--- config.mk ---
export PLATFORM = ihp-sg13g2
export DESIGN_NAME = spi_bus_arbiter
export DESIGN_NICKNAME = d
export VERILOG_FILES = /design/src/rtl/spi_bus_arbiter.sv
export SDC_FILE = /design/constraint.sdc
export NUM_CORES = 1
export LEC_CHECK = 0
export BUFFER_PORTS_ARGS = -buffer_cell sg13g2_buf_4
export CAP_MARGIN = 10
export CORE_MARGIN = 20
export CORE_UTILIZATION = 45
export CTS_CLUSTER_DIAMETER = 80
export CTS_CLUSTER_SIZE = 8
export DETAILED_ROUTE_END_ITERATION = 12
export GPL_ROUTABILITY_DRIVEN = 0
export PLACE_DENSITY = 0.78
export SLEW_MARGIN = 20
export SYNTH_ARGS = -nofsm -noshare
export SYNTH_HDL_FRONTEND = slang
export SYNTH_SLANG_ARGS = --single-unit
--- constraint.sdc ---
create_clock -name clk -period 2.2 [get_ports clk]
set_input_delay 0.11 -clock clk [delete_from_list [all_inputs] [get_ports clk]]
set_output_delay 0.11 -clock clk [all_outputs]
set_load 0.005 [all_outputs]
--- src/rtl/spi_bus_arbiter.sv ---
// Arbitrates an instruction-fetch port and a data port onto one SPI flash/RAM engine.
// Optional macro SPI_ARB_ROUND_ROBIN_EN: alternate grants on simultaneous requests (default: data wins).
module spi_bus_arbiter #(
    parameter int TIMEOUT_CYCLES = 1024
) (
    input  logic        clk,
    input  logic        rst,
    input  logic        i_req,
    input  logic [31:0] i_addr,
    output logic        i_ack,
    input  logic        d_req,
    input  logic [31:0] d_addr,
    input  logic        d_we,
    input  logic [31:0] d_wdata,
    input  logic [1:0]  d_size,
    output logic        d_ack,
    output logic [31:0] rsp_rdata,
    output logic        rsp_err,
    output logic        e_start,
    output logic        e_flash,
    output logic [23:0] e_addr,
    output logic        e_we,
    output logic [31:0] e_wdata,
    output logic [1:0]  e_size,
    input  logic        e_done,
    input  logic [31:0] e_rdata
);
    localparam int CW = $clog2(TIMEOUT_CYCLES + 1);
    localparam logic [CW-1:0] TMO_LAST = CW'(TIMEOUT_CYCLES - 1);
    localparam logic [CW-1:0] CNT_ONE  = CW'(1);

    typedef enum logic [1:0] {IDLE, ISSUE, WAIT, RESP} state_t;

    typedef struct packed {
        logic [31:0] addr;
        logic        we;
        logic [31:0] wdata;
        logic [1:0]  size;
    } req_t;

    state_t        state;
    logic [CW-1:0] tmo_cnt;
    logic          cur_d;
    req_t          win;
    logic          grant_d;
    logic          sel_flash;
    logic          sel_ram;
    logic          bad;
    logic          unused_addr_bits;

`ifdef SPI_ARB_ROUND_ROBIN_EN
    logic last_d;
    assign grant_d = d_req & (~i_req | ~last_d);
`else
    assign grant_d = d_req;
`endif

    // Instruction fetches are always 4-byte reads.
    always_comb begin
        win = '0;
        if (grant_d) begin
            win.addr  = d_addr;
            win.we    = d_we;
            win.wdata = d_wdata;
            win.size  = d_size;
        end else begin
            win.addr  = i_addr;
            win.we    = 1'b0;
            win.wdata = '0;
            win.size  = 2'd2;
        end
    end

    assign sel_flash        = (win.addr[31:28] == 4'h8);
    assign sel_ram          = (win.addr[31:28] == 4'h0);
    assign bad              = ~(sel_flash | sel_ram) | (sel_flash & win.we);
    assign unused_addr_bits = ^win.addr[27:24];

    always_ff @(posedge clk or posedge rst) begin
        if (rst) begin
            state     <= IDLE;
            tmo_cnt   <= '0;
            cur_d     <= 1'b0;
            i_ack     <= 1'b0;
            d_ack     <= 1'b0;
            rsp_rdata <= '0;
            rsp_err   <= 1'b0;
            e_start   <= 1'b0;
            e_flash   <= 1'b0;
            e_addr    <= '0;
            e_we      <= 1'b0;
            e_wdata   <= '0;
            e_size    <= '0;
`ifdef SPI_ARB_ROUND_ROBIN_EN
            last_d    <= 1'b0;
`endif
        end else begin
            i_ack   <= 1'b0;
            d_ack   <= 1'b0;
            e_start <= 1'b0;
            case (state)
                IDLE: begin
                    if (i_req | d_req) begin
                        cur_d <= grant_d;
`ifdef SPI_ARB_ROUND_ROBIN_EN
                        last_d <= grant_d;
`endif
                        if (bad) begin
                            rsp_rdata <= '0;
                            rsp_err   <= 1'b1;
                            i_ack     <= ~grant_d;
                            d_ack     <= grant_d;
                            state     <= RESP;
                        end else begin
                            e_start <= 1'b1;
                            e_flash <= sel_flash;
                            e_addr  <= win.addr[23:0];
                            e_we    <= win.we;
                            e_wdata <= win.wdata;
                            e_size  <= win.size;
                            state   <= ISSUE;
                        end
                    end
                end
                ISSUE: begin
                    tmo_cnt <= '0;
                    state   <= WAIT;
                end
                WAIT: begin
                    // A completion in the final counted cycle beats the timeout.
                    if (e_done) begin
                        rsp_rdata <= e_rdata;
                        rsp_err   <= 1'b0;
                        i_ack     <= ~cur_d;
                        d_ack     <= cur_d;
                        state     <= RESP;
                    end else if (tmo_cnt == TMO_LAST) begin
                        rsp_rdata <= '0;
                        rsp_err   <= 1'b1;
                        i_ack     <= ~cur_d;
                        d_ack     <= cur_d;
                        state     <= RESP;
                    end else begin
                        tmo_cnt <= tmo_cnt + CNT_ONE;
                    end
                end
                RESP:    state <= IDLE;
                default: state <= IDLE;
            endcase
        end
    end
endmodule

Word level (Yosys, flattened, before mapping)
Index checks and enable logic that the tools add are counted.

word-level totals
  bits in registers = 110
  logic and storage cells = 73
  bits of input ports = 136

operators by class
  equal/unequal tests = 10
  $add $sub $neg = 1
  bitwise operators = 8
  reduce and logical (&&, ||, !) cells = 9
  muxes and demuxes = 32

operator list
  kind                                                                      count
  32-bit 2-to-1 mux                                                         4
  67-bit 2-to-1 mux                                                         1
  32-bit case mux with 2 select lines                                       1
  11-bit 2-to-1 mux                                                         2
  11-bit case mux with 2 select lines                                       1
  1-bit 2-to-1 mux                                                          15
  11-bit by 1-bit adder with 11-bit output (second input constant)          1
  11-bit by 10-bit equality test with 1-bit output (second input constant)  1
  2-bit 2-to-1 mux                                                          4
  2-bit != test (second input constant)                                     4
  2-bit case mux with 4 select lines                                        1
  1-bit case mux with 2 select lines                                        3
  3-bit AND reduction                                                       2
  2-bit equality test (second input constant)                               2
  4-bit equality test (second input constant)                               1
  4-bit zero test                                                           1
  1-bit NOT                                                                 4
  2-bit AND reduction                                                       2
  4-bit AND reduction                                                       1
  2-bit nonzero test                                                        2
  3-bit != test (second input constant)                                     1
  1-bit OR                                                                  3
  2-bit by 1-bit equality test with 1-bit output (second input constant)    1
  2-bit zero test                                                           1
  1-bit bitwise AND                                                         1

Logic depth before layout (Yosys ltp)
Gate-level depths: netlist of run 1.

  depth in word-level cells = 8
  mapped depth = 8
  depth with buffers taken out = 4

Least setup slack after synthesis of run 1
Ideal clock, no wire load.

  path type = flip-flop to flip-flop
  start = register tmo_cnt[0]
  end = register rsp_rdata[0]
  setup time = 0.138 ns
  stages on the path, launching flop included = 8
  buffers on the path = 3
  data required time = 2.062 ns
  clock period less this slack = 1.193 ns
  setup slack = 1.007 ns
  data arrival time = 1.055 ns
  cells stage by stage = dfrbpq_1 -> buf_8 -> nand3_1 -> or4_1 -> buf_4 -> a21oi_2 -> buf_8 -> a221oi_1

on the way
  word-level cells in the longest chain between the ends = 3

ends and longest elaborated chain
  item                                              line  RTL
  start: declaration                                42    logic [CW-1:0] tmo_cnt;
  start signal: assignment                          144   tmo_cnt <= tmo_cnt + CNT_ONE;
  11-bit by 10-bit equality test with 1-bit output  137   end else if (tmo_cnt == TMO_LAST) begin
  3-bit != test (no source line)                    -
  4-bit AND reduction (no source line)              -
  end signal: assignment                            132   rsp_rdata <= e_rdata;
  end: declaration                                  17    output logic [31:0] rsp_rdata,

No other way between the ends.
A chain may end at the register's enable or synchronous reset.

Worst setup path after layout of run 1
  start = register tmo_cnt[0]
  end = register rsp_rdata[13]

The elaborated chain is that of the path after synthesis.

==> results of run 1 <==
==> sequential cells by signal, summed over array words and instances (netlist names), 2 cells and up <==
| register | flops |
|---|---|
| e_size | 2 |
| rsp_rdata | 32 |
| tmo_cnt | 11 |
| state | 2 |
| e_addr | 24 |
| e_wdata | 32 |
==> cell families after synthesis <==
logic type             Yosys count
AND/OR/NAND/NOR                124
flip-flops                     110
AO/OA/AOI/OAI                   88
multiplexers                    86
buffers and inverters           46
XOR/XNOR                         2
==> power groups by stage <==
stage | combinational [uW] | sequential, uW | clock [uW]
final | 2010 | 4070 | 1640
after CTS | 2030 | 4090 | 1660
after floorplan | 844 | 4010 | 0
after global placement | 1950 | 4080 | 0
after detailed placement | 2010 | 4090 | 0
after global routing | 2180 | 4140 | 1730
==> final cells by class <==
cell class              count  area (um2)  share of cell area
clock inverters             2        10.9            0.000777
repair buffers            311        4120               0.295
inverters                   7        39.9             0.00285
flip-flops and latches    110        5390               0.385
clock buffers              17         749              0.0535
multi-input cells         300        3690               0.264
==> layer usage <==
metal,global-route usage,routed length [um],share of wire
Metal2,0.230,12300,0.52
Metal3,0.147,10800,0.46
Metal4,0.000914,610,0.026
Metal5,0,0,0
==> worst paths after layout <==
path / startpoint / to / cells past startpoint
worst max-delay path: tmo_cnt[0] / rsp_rdata[13] / 6
worst min-delay path: e_rdata[22] / rsp_rdata[22] / 3
worst max register to register: tmo_cnt[0] / rsp_rdata[13] / 6
worst min register to register: rsp_rdata[21] / rsp_rdata[21] / 2
max in group asynchronous: rst / rsp_rdata[22] / 5
min in group asynchronous: rst / e_wdata[0] / 2
==> worst reg2reg max path, delay by kind of cell (launching register included) <==
| family | cells | stage delay (ns) |
|---|---|---|
| AND/OR/NAND/NOR | 2 | 0.55 |
| buffers and inverters | 2 | 0.35 |
| AO/OA/AOI/OAI | 2 | 0.31 |
| flip-flops | 1 | 0.23 |
==> placed cells by master (no fill, tap or decap), drive strengths merged <==
| cell type | instances |
|---|---|
| buf | 305 |
| dfrbpq | 110 |
| mux2 | 86 |
| a21oi | 42 |
| nand2 | 39 |
| and2 | 37 |
| a221oi | 34 |
| dlygate4sd3 | 23 |
| nor2 | 11 |
| nor2b | 9 |
| o21ai | 9 |
| inv | 9 |
| nand3 | 6 |
| nand2b | 5 |
| nor4 | 4 |
| nand4 | 3 |
| a21o | 3 |
| and4 | 3 |
| nor3 | 2 |
| and3 | 2 |
| or2 | 1 |
| or4 | 1 |
| xor2 | 1 |
| xnor2 | 1 |
| or3 | 1 |
==> stage by stage <==
| stage | setup slack, ns | hold slack, ns |
|---|---|---|
| 6_report | 0.622 | 0.0125 |
| 4_1_cts | 0.624 | 0.00141 |
| 3_3_place_gp | 0.571 | 0.281 |
| 2_1_floorplan | 0.919 | 0.217 |
| 5_1_grt | 0.473 | 0.000334 |
| 3_5_place_dp | 0.533 | 0.280 |
==> what timing repair did <==
item	4_1_cts	5_1_grt
hold buffers	22	1
endpoints found under the hold margin	22	1
gates resized for setup	0	0
setup endpoints to repair	0	0
==> impl_results.md, run 1 <==
* Total core area at between 20000 and 25000 um2
* Vias post-DR at roughly 4500
* Routed WL at approximately 24 mm
* Post-layout util at 0.686
* Crit path max fanout at 8
* Mapped Avg Cell Area at between 20 and 25 um2
* Full die area at approximately 35000 um2
* Top cells by area, synth: dfrbpq_1 (56%), mux2_1 (16%), a221oi_1 (5.1%)
* Pint at 6110 uW
* H-tree levels at 4
* Final Cycle Share at 0.717
* Syn. warnings at 1
* Setup slack, reg-to-reg at 0.62 ns
* Largest family of logic cells by synthesized area: multiplexers
* Critical-path top delay cell: or4_1
* Iter 0 DRT Violations at between 200 and 300
* CP top delay family: simple AND/OR/NAND/NOR gates
* Die height at 186 um
* Overall power at about 7700 uW
* Req. time, crit path at 2.35 ns
* Switching share of power at 0.208
* Mux cell area share after synthesis at 0.162
* Layout cell share with drive strength beyond 1 at 0.335
* Clock Latency Late Sink at approximately 0.3 ns
* Clock Sinks at 110
* NetSw at ~1600 uW
* Ant diodes at 0
* Initial Utilization at 0.472
* Layout Skew at 0.00494 ns
* Crit start category: flop
* Compound-Gate Fraction of Synth Area at 0.104
* Root Buffer: buf_8
* Ports at 232
* Status: finished, violations left
* Register share of total power at 0.527
* P_leak at about 0.54 uW
* Number of non-filler instances in the completed layout at ~750
* Slew HR at 0.826
* Residual DRC at 0
* Post-synthesis simple-gate area fraction at 0.114
* Vias in the first global route at between 4000 and 5000
* Pin count of the biggest net entering global routing at 17
* Final Hold Fails at 0
* Die X at between 150 and 200 um
* Worst vdd ir at slightly below 0.006 V
* Placed cells at 705
* Slew Viols, Final at 0
* Failing checks: max-fanout violations
* Tap Count at 0
* Antenna violations before repair at 0
* CTS tree: built
* Synth Register Bits at 110
* Slowest cell delay on critical path at between 0.3 and 0.4 ns
* Clock Path Buffers at 2
* Arr. time, crit path at between 1.5 and 2 ns
* Post-route ant nets at 0
* FP Rows at 37
* All-Layer GR Usage at 0.0921
* Post-CTS setup buffer count at 0
* Max-fanout violation count at 1
* Synth unique cells at 29
* Post-synth top cells: dfrbpq_1 (110), mux2_1 (86), a21oi_1 (41)
* RSZ-0062 raised after global routing: false
* Most frequent cell after synthesis: dfrbpq_1
* Drt first pass iters at 4
* Grt ovf at 0
* P&R area growth vs syn at 45.5%
* Final nets at between 800 and 900
* Fillers at slightly below 900
* Post-synth design cell area at roughly 9600 um2
* Setup crit end kind: flop
* Routed len/inst at between 30 and 40 um
* Port bufs at 223
* Hpwl dp at ~19 mm
* Crit Path Category: flop to flop
* Ys flop type: dfrbpq_1
* Sequential area share after synthesis at 0.560
* Max Clk Rate at 634 MHz
* Xor/xnor share of the synthesized area at 0.00302
* Area after DPL at ~13000 um2
* First-pass GRT wire length at about 35 mm
* Post-Layout Inst Area at 14000 um2
* Post-synth net total at about 590
* Most used cell, CP: buf_1
* Worst-path clk slew at about 0.030 ns
* Tightest Pin Transition at approximately 0.44 ns
* Num CTS Buffers at 17
* Fin crit period at 1.58 ns
* DR vias/cell at about 6.0
* Final setup viols at 0
* Pwr Density at approximately 550 nW/um2
* Maximum Capacitance Violations at 0
* Yosys top cell area share at 0.560
* Synth area leader: dfrbpq_1
* Worst min path class: input pin to flop
* Logic pwr share at 0.261
* Buf+Inv Stages, Crit Path at 2
* Clock power share at 0.212
* Final TNS setup at 0 ns
* Synth Instances at approximately 460
* Cells along the critical path: nand3_1, or4_1, a21oi_2, buf_1, buf_1, a221oi_1
No activity file was read; power rests on OpenSTA's default activity.
==> inputs of run 2 (changes only) <==
clock period = 1.4 ns   (was 2.2 ns; I/O delays follow)
==> run 2 against run 1 <==
- power grew 59%
- largest power group unchanged
- clock power increased by 56%
- maximum frequency up 20%
- critical endpoint is now rsp_rdata[30]
- first-iteration DRC count fell by 2.4%
- hold slack improved by 0.0096 ns
- cell count increased by 3.6%
- clock-buffer cell count unchanged
- the flow still finishes with violations (max-fanout violations)
- utilization up 2.0 points
==> impl_results.md, run 2 (synthesized netlist as in run 1, its figures left out) <==
* Area after DPL at 13100 um2
* Drt first pass iters at 4
* Status: finished, violations left
* Clock power share at 0.208
* DR vias/cell at roughly 5.9
* Req. time, crit path at 1.56 ns
* Logic pwr share at 0.271
* CTS tree: built
* Wire length on Metal3 at 11.1 mm
* Crit start category: flop
* Worst min path class: input pin to async pin
* Initial Utilization at 0.472
* Post-CTS setup buffer count at 0
* Area of the multi-input gates at between 3000 and 4000 um2
* Antenna violations before repair at 0
* Final nets at 910
* FP Rows at 37
* Fillers at between 800 and 900
* Total core area at between 20000 and 25000 um2
* Post-route ant nets at 0
* Slew Viols, Final at 0
* All-Layer GR Usage at 0.0944
* Register share of total power at 0.520
* Iter 0 DRT Violations at approximately 280
* Vias post-DR at roughly 4500
* Crit Path Category: flop to flop
* P&R area growth vs syn at 49.7%
* Vias in the first global route at between 4000 and 5000
* Root Buffer: buf_8
* NetSw at ~2600 uW
* Fin crit period at roughly 1.3 ns
* Max Clk Rate at around 760 MHz
* Most common cell after layout, fill and taps aside: buf_4
* Residual DRC at 0
* Tightest Pin Transition at 0.313 ns
* Ant diodes at 0
* Largest regs: e_wdata x32, rsp_rdata x32, e_addr x24
* Grt ovf at 0
* Failing checks: max-fanout violations
* Sequential cell area at 5390 um2
* P_leak at between 0.5 and 0.6 uW
* Num CTS Buffers at 17
* Maximum Capacitance Violations at 0
* Final setup viols at 0
* Tap Count at 0
* Worst-path clk slew at 0.03 ns
* Metal2 wire length at 12.8 mm
* Switching share of power at 0.211
* Routed len/inst at about 31 um
* Cell depth of the worst flop-to-flop path at 5
* Worst vdd ir at roughly 0.0068 V
* Full die area at 34700 um2
* Clock Latency Late Sink at roughly 0.3 ns
* Layout cell share with drive strength beyond 1 at 0.345
* Pin count of the biggest net entering global routing at 17
* Pint at ~10000 uW
* Arr. time, crit path at around 1.5 ns
* Final Hold Fails at 0
* Final TNS setup at 0 ns
* DR WL Metal4 at ~360 um
* First-pass GRT wire length at ~36 mm
* Setup crit end kind: flop
* Port bufs at around 220
* Post-Layout Inst Area at about 14000 um2
* Routed WL at 24.3 mm
* Die X at between 150 and 200 um
* H-tree levels at 4
* Most frequent cells in the layout: buf_4 (225), dfrbpq_1 (110), mux2_1 (86)
* Clock Path Buffers at 2
* Hpwl dp at 19.5 mm
* Ports at about 230
* Layout Skew at roughly 0.0092 ns
* Pwr Density at about 850 nW/um2
* Max-fanout violation count at 1
* Slew HR at 0.875
* Die height at 186 um
* Clock Sinks at 110
* Crit path max fanout at 8
* Final Cycle Share at 0.941
* RSZ-0062 raised after global routing: false
[run 2: cell types whose count changed in the layout (fill, tap and decap cells not counted)]
cell / delta
buf_2: +10
dlygate4sd3_1: +10
buf_8: +5
buf_4: +2
[run 2: stage by stage]
step / power [uW] / worst slack [ns] / instances / hold WS [ns] / utilization
floorplan: 7630 / 0.159 / 456 / 0.177 / -
global route: 12800 / 0.0103 / 774 / 0.00157 / 0.706
finish: 12300 / 0.0827 / 774 / 0.0220 / 0.706
CTS: 12400 / 0.0531 / 774 / 0.0186 / 0.706
detailed placement: 9700 / 0.0592 / 722 / 0.253 / 0.642
global placement: 9600 / 0.100 / 721 / 0.246 / 0.642
[run 2: cell type report]
type	instances	area share
Sequential cell	110	0.374
Inverter	7	0.00277
Multi-Input combinational cell	300	0.256
Clock buffer	17	0.0520
Timing Repair Buffer	338	0.314
Clock inverter	2	0.000756
[run 2: critical path, cell delays in order, from the launching register on]
cell	delay, ns
dfrbpq_1	0.22
nand4_1	0.17
or4_1	0.30
a21oi_2	0.20
buf_1	0.19
a221oi_1	0.11
[run 2: worst paths after layout]
path,start,endpoint,slack [ns]
max in group asynchronous,rst,tmo_cnt[4],0.90
max,tmo_cnt[4],rsp_rdata[30],0.08
min reg2reg,rsp_rdata[8],rsp_rdata[8],0.30
max reg2reg,tmo_cnt[4],rsp_rdata[30],0.08
min,rst,e_wdata[12],0.02
min in group clk,d_wdata[11],e_wdata[11],0.03
[run 2: layer usage]
| metal | global-route usage | vias to the layer above | share of wire |
|---|---|---|---|
| Metal5 | 0 | - | 0 |
| Metal4 | 0 | 0 | 0.015 |
| Metal2 | 0.234 | 2095 | 0.53 |
| Metal3 | 0.153 | 78 | 0.46 |
| Metal1 | - | 2365 | - |
[run 2: what timing repair did]
item                                    in CTS  in global routing
gates resized for setup                      0                  1
endpoints found under the setup margin       0                  8
hold buffers                                33                  0
hold endpoints to repair                    33                  0
[run 2: power by group through the flow]
stage	combinational, uW	sequential [uW]	clock, uW
2_1_floorplan	1330	6310	0
3_3_place_gp	3180	6420	0
3_5_place_dp	3270	6430	0
4_1_cts	3340	6420	2610
5_1_grt	3580	6500	2730
6_report	3340	6410	2560
==> inputs of run 3 (changes only) <==
--- a/config.mk
+++ b/config.mk
@@ -8,4 +8,5 @@
 export BUFFER_PORTS_ARGS = -buffer_cell sg13g2_buf_4
 export CAP_MARGIN = 10
+export CORE_ASPECT_RATIO = 2
 export CORE_MARGIN = 20
 export CORE_UTILIZATION = 45
@@ -15,4 +16,5 @@
 export GPL_ROUTABILITY_DRIVEN = 0
 export PLACE_DENSITY = 0.78
+export SETUP_SLACK_MARGIN = 0.5
 export SLEW_MARGIN = 20
 export SYNTH_ARGS = -nofsm -noshare
==> constraint.sdc (replaced) <==
create_clock -name clk -period 1.4 [get_ports clk]
set_input_delay 0.07 -clock clk [delete_from_list [all_inputs] [get_ports clk]]
set_output_delay 0.07 -clock clk [all_outputs]
set_load 0.05 [all_outputs]
==> run 3 against run 2 <==
- the flow still finishes with violations (max-fanout violations)
- non-clock buffer count up 45
- hold slack better by 0.010 ns
- utilization is 4.3 points higher
- wire length is 9.2% higher
- cell count is 7.5% higher
- register-to-register slack gained 0.16 ns
- sequential power hardly changed
- clock-buffer cell count rose by 13
- first-iteration DRC count increased by 27%
- maximum frequency rose by 14%
- largest cell class is now buffers
- largest power group unchanged
==> impl_results.md, run 3 (synthesized netlist as in run 1, its figures left out) <==
* Status: finished, violations left
* Failing checks: max-fanout violations
* Slew HR at 0.905
* Vias in the first global route at a little over 5000
* Die height at between 200 and 250 um
* Most common cell after layout, fill and taps aside: buf_4
* Crit path max fanout at 3
* Final setup viols at 0
* Total core area at approximately 21000 um2
* H-tree levels at 4
* Most frequent cells in the layout: buf_4 (225), dfrbpq_1 (101), buf_1 (87)
* Setup crit end kind: flop
* Worst vdd ir at around 0.013 V
* Die X at around 140 um
* Largest regs: e_wdata x32, rsp_rdata x32, e_addr x24
* Hold Path Origin: d_wdata[11]
* Req. time, crit path at roughly 1.6 ns
* Port bufs at about 220
* Tap Count at 0
* Routed len/inst at 31.9 um
* Sequential cell area at approximately 5400 um2
* Critical path startpoint: state[0]
* Pin count of the biggest net entering global routing at 17
* Maximum Capacitance Violations at 0
* Critical-path top delay cell: dfrbpq_2
* Vias post-DR at 5012
* Ant diodes at 0
* Iter 0 DRT Violations at 360
* Post-layout util at 0.748
* P_leak at about 0.53 uW
* Clock Latency Late Sink at about 0.30 ns
* DR vias/cell at 6.02
* Drt first pass iters at 4
* Crit Path Category: flop to flop
* Most used cell, CP: buf_1
* Post-route ant nets at 0
* Clock Path Buffers at 2
* Arr. time, crit path at about 1.3 ns
* Area of the multi-input gates at 3760 um2
* First-pass GRT wire length at 39.4 mm
* Worst min path class: input pin to flop
* Tightest Pin Transition at ~0.24 ns
* Final Cycle Share at 0.825
* Fillers at between 700 and 800
* FP Rows at between 50 and 60
* P&R area growth vs syn at 63.8%
* Hpwl dp at about 20 mm
* Antenna violations before repair at 0
* Num CTS Buffers at 17
* Pwr Density at 938 nW/um2
* DR WL Metal4 at 1.05 mm
* Final nets at 955
* Clock Sinks at 110
* Worst r2r src: state[0]
* Root Buffer: buf_8
* Metal2 wire length at around 14 mm
* CP top delay family: buffers and inverters
* Slew Viols, Final at 0
* Final Hold Fails at 0
* Worst-path clk slew at roughly 0.030 ns
* Fin crit period at between 1 and 1.5 ns
* Ports at between 200 and 250
* Layout cell share with drive strength beyond 1 at 0.385
* Full die area at 35400 um2
* Routed WL at 26.5 mm
* Cells along the critical path: nor2_2, nand2b_1, buf_1, buf_1, buf_1, buf_1, buf_1, buf_1, buf_2, or3_1, o21ai_1
* Layout Skew at 0.00906 ns
* Wire length on Metal3 at 11.6 mm
* Grt ovf at 0
* Max-fanout violation count at 1
* RSZ-0062 raised after global routing: true
* All-Layer GR Usage at 0.102
* Final TNS setup at 0 ns
* Residual DRC at 0
* Buf+Inv Stages, Crit Path at 7
* CTS tree: built
* Slowest cell delay on critical path at around 0.19 ns
* Initial Utilization at 0.457
* Max Clk Rate at about 870 MHz
* Crit start category: flop
## run 3: path summary, 6_finish.rpt
| path | depth (start not counted) | slack [ns] | end |
|---|---|---|---|
| max in group asynchronous | 4 | 0.85 | rsp_rdata[14] |
| worst min register to register | 1 | 0.29 | i_ack |
| worst max register to register | 11 | 0.24 | i_ack |
| worst max-delay path | 11 | 0.24 | i_ack |
| min in group asynchronous | 3 | 0.12 | tmo_cnt[9] |
| worst min-delay path | 3 | 0.03 | e_wdata[11] |
## run 3: cell type report
type | instances | area share
clock buffer | 30 | 0.0535
multi-input combinational | 300 | 0.239
inverter | 7 | 0.00276
sequential | 110 | 0.343
timing repair buffer | 383 | 0.361
clock inverter | 2 | 0.000691
## run 3: what timing repair did
action                                  in CTS  in global routing
endpoints found under the setup margin     108                109
pin swaps                                   19                 14
resized for setup                           72                 29
hold buffers                                33                  0
setup buffers                               33                  8
hold endpoints to repair                    35                  0
## run 3: report_power, final
| part | internal, uW | switching (uW) | total (uW) |
|---|---|---|---|
| combinational | 2480 | 3180 | 5660 |
| sequential | 5940 | 474 | 6420 |
| clock | 1820 | 901 | 2720 |
| total | 10200 | 4550 | 14800 |
## run 3: worst reg2reg max path: cells and delay by family, from the launching register on
kind                   cells  stage delay (ns)
DFF                        1             0.19
buffers and inverters      7             0.48
AOI/OAI and AO/OA          1             0.04
and+or+nand+nor            3             0.32
## run 3: metrics by stage
stage / cells / area, um2 / total power, uW / setup slack, ns / hold slack, ns
final: 832 / 15800 / 14800 / 0.244 / 0.0325
after CTS: 824 / 15300 / 14700 / 0.304 / 0.00651
after global placement: 726 / 13100 / 11400 / 0.0957 / 0.252
after floorplan: 456 / 9790 / 9420 / 0.260 / 0.183
after global routing: 832 / 15800 / 15300 / 0.180 / 0.00721
after detailed placement: 726 / 13100 / 11500 / 0.0207 / 0.253
## run 3: layer usage
metal	vias up	track usage	part of all wire
Metal2	2372	0.263	0.52
Metal1	2466	-	-
Metal5	-	0	0
Metal4	0	0.00153	0.040
Metal3	174	0.153	0.44
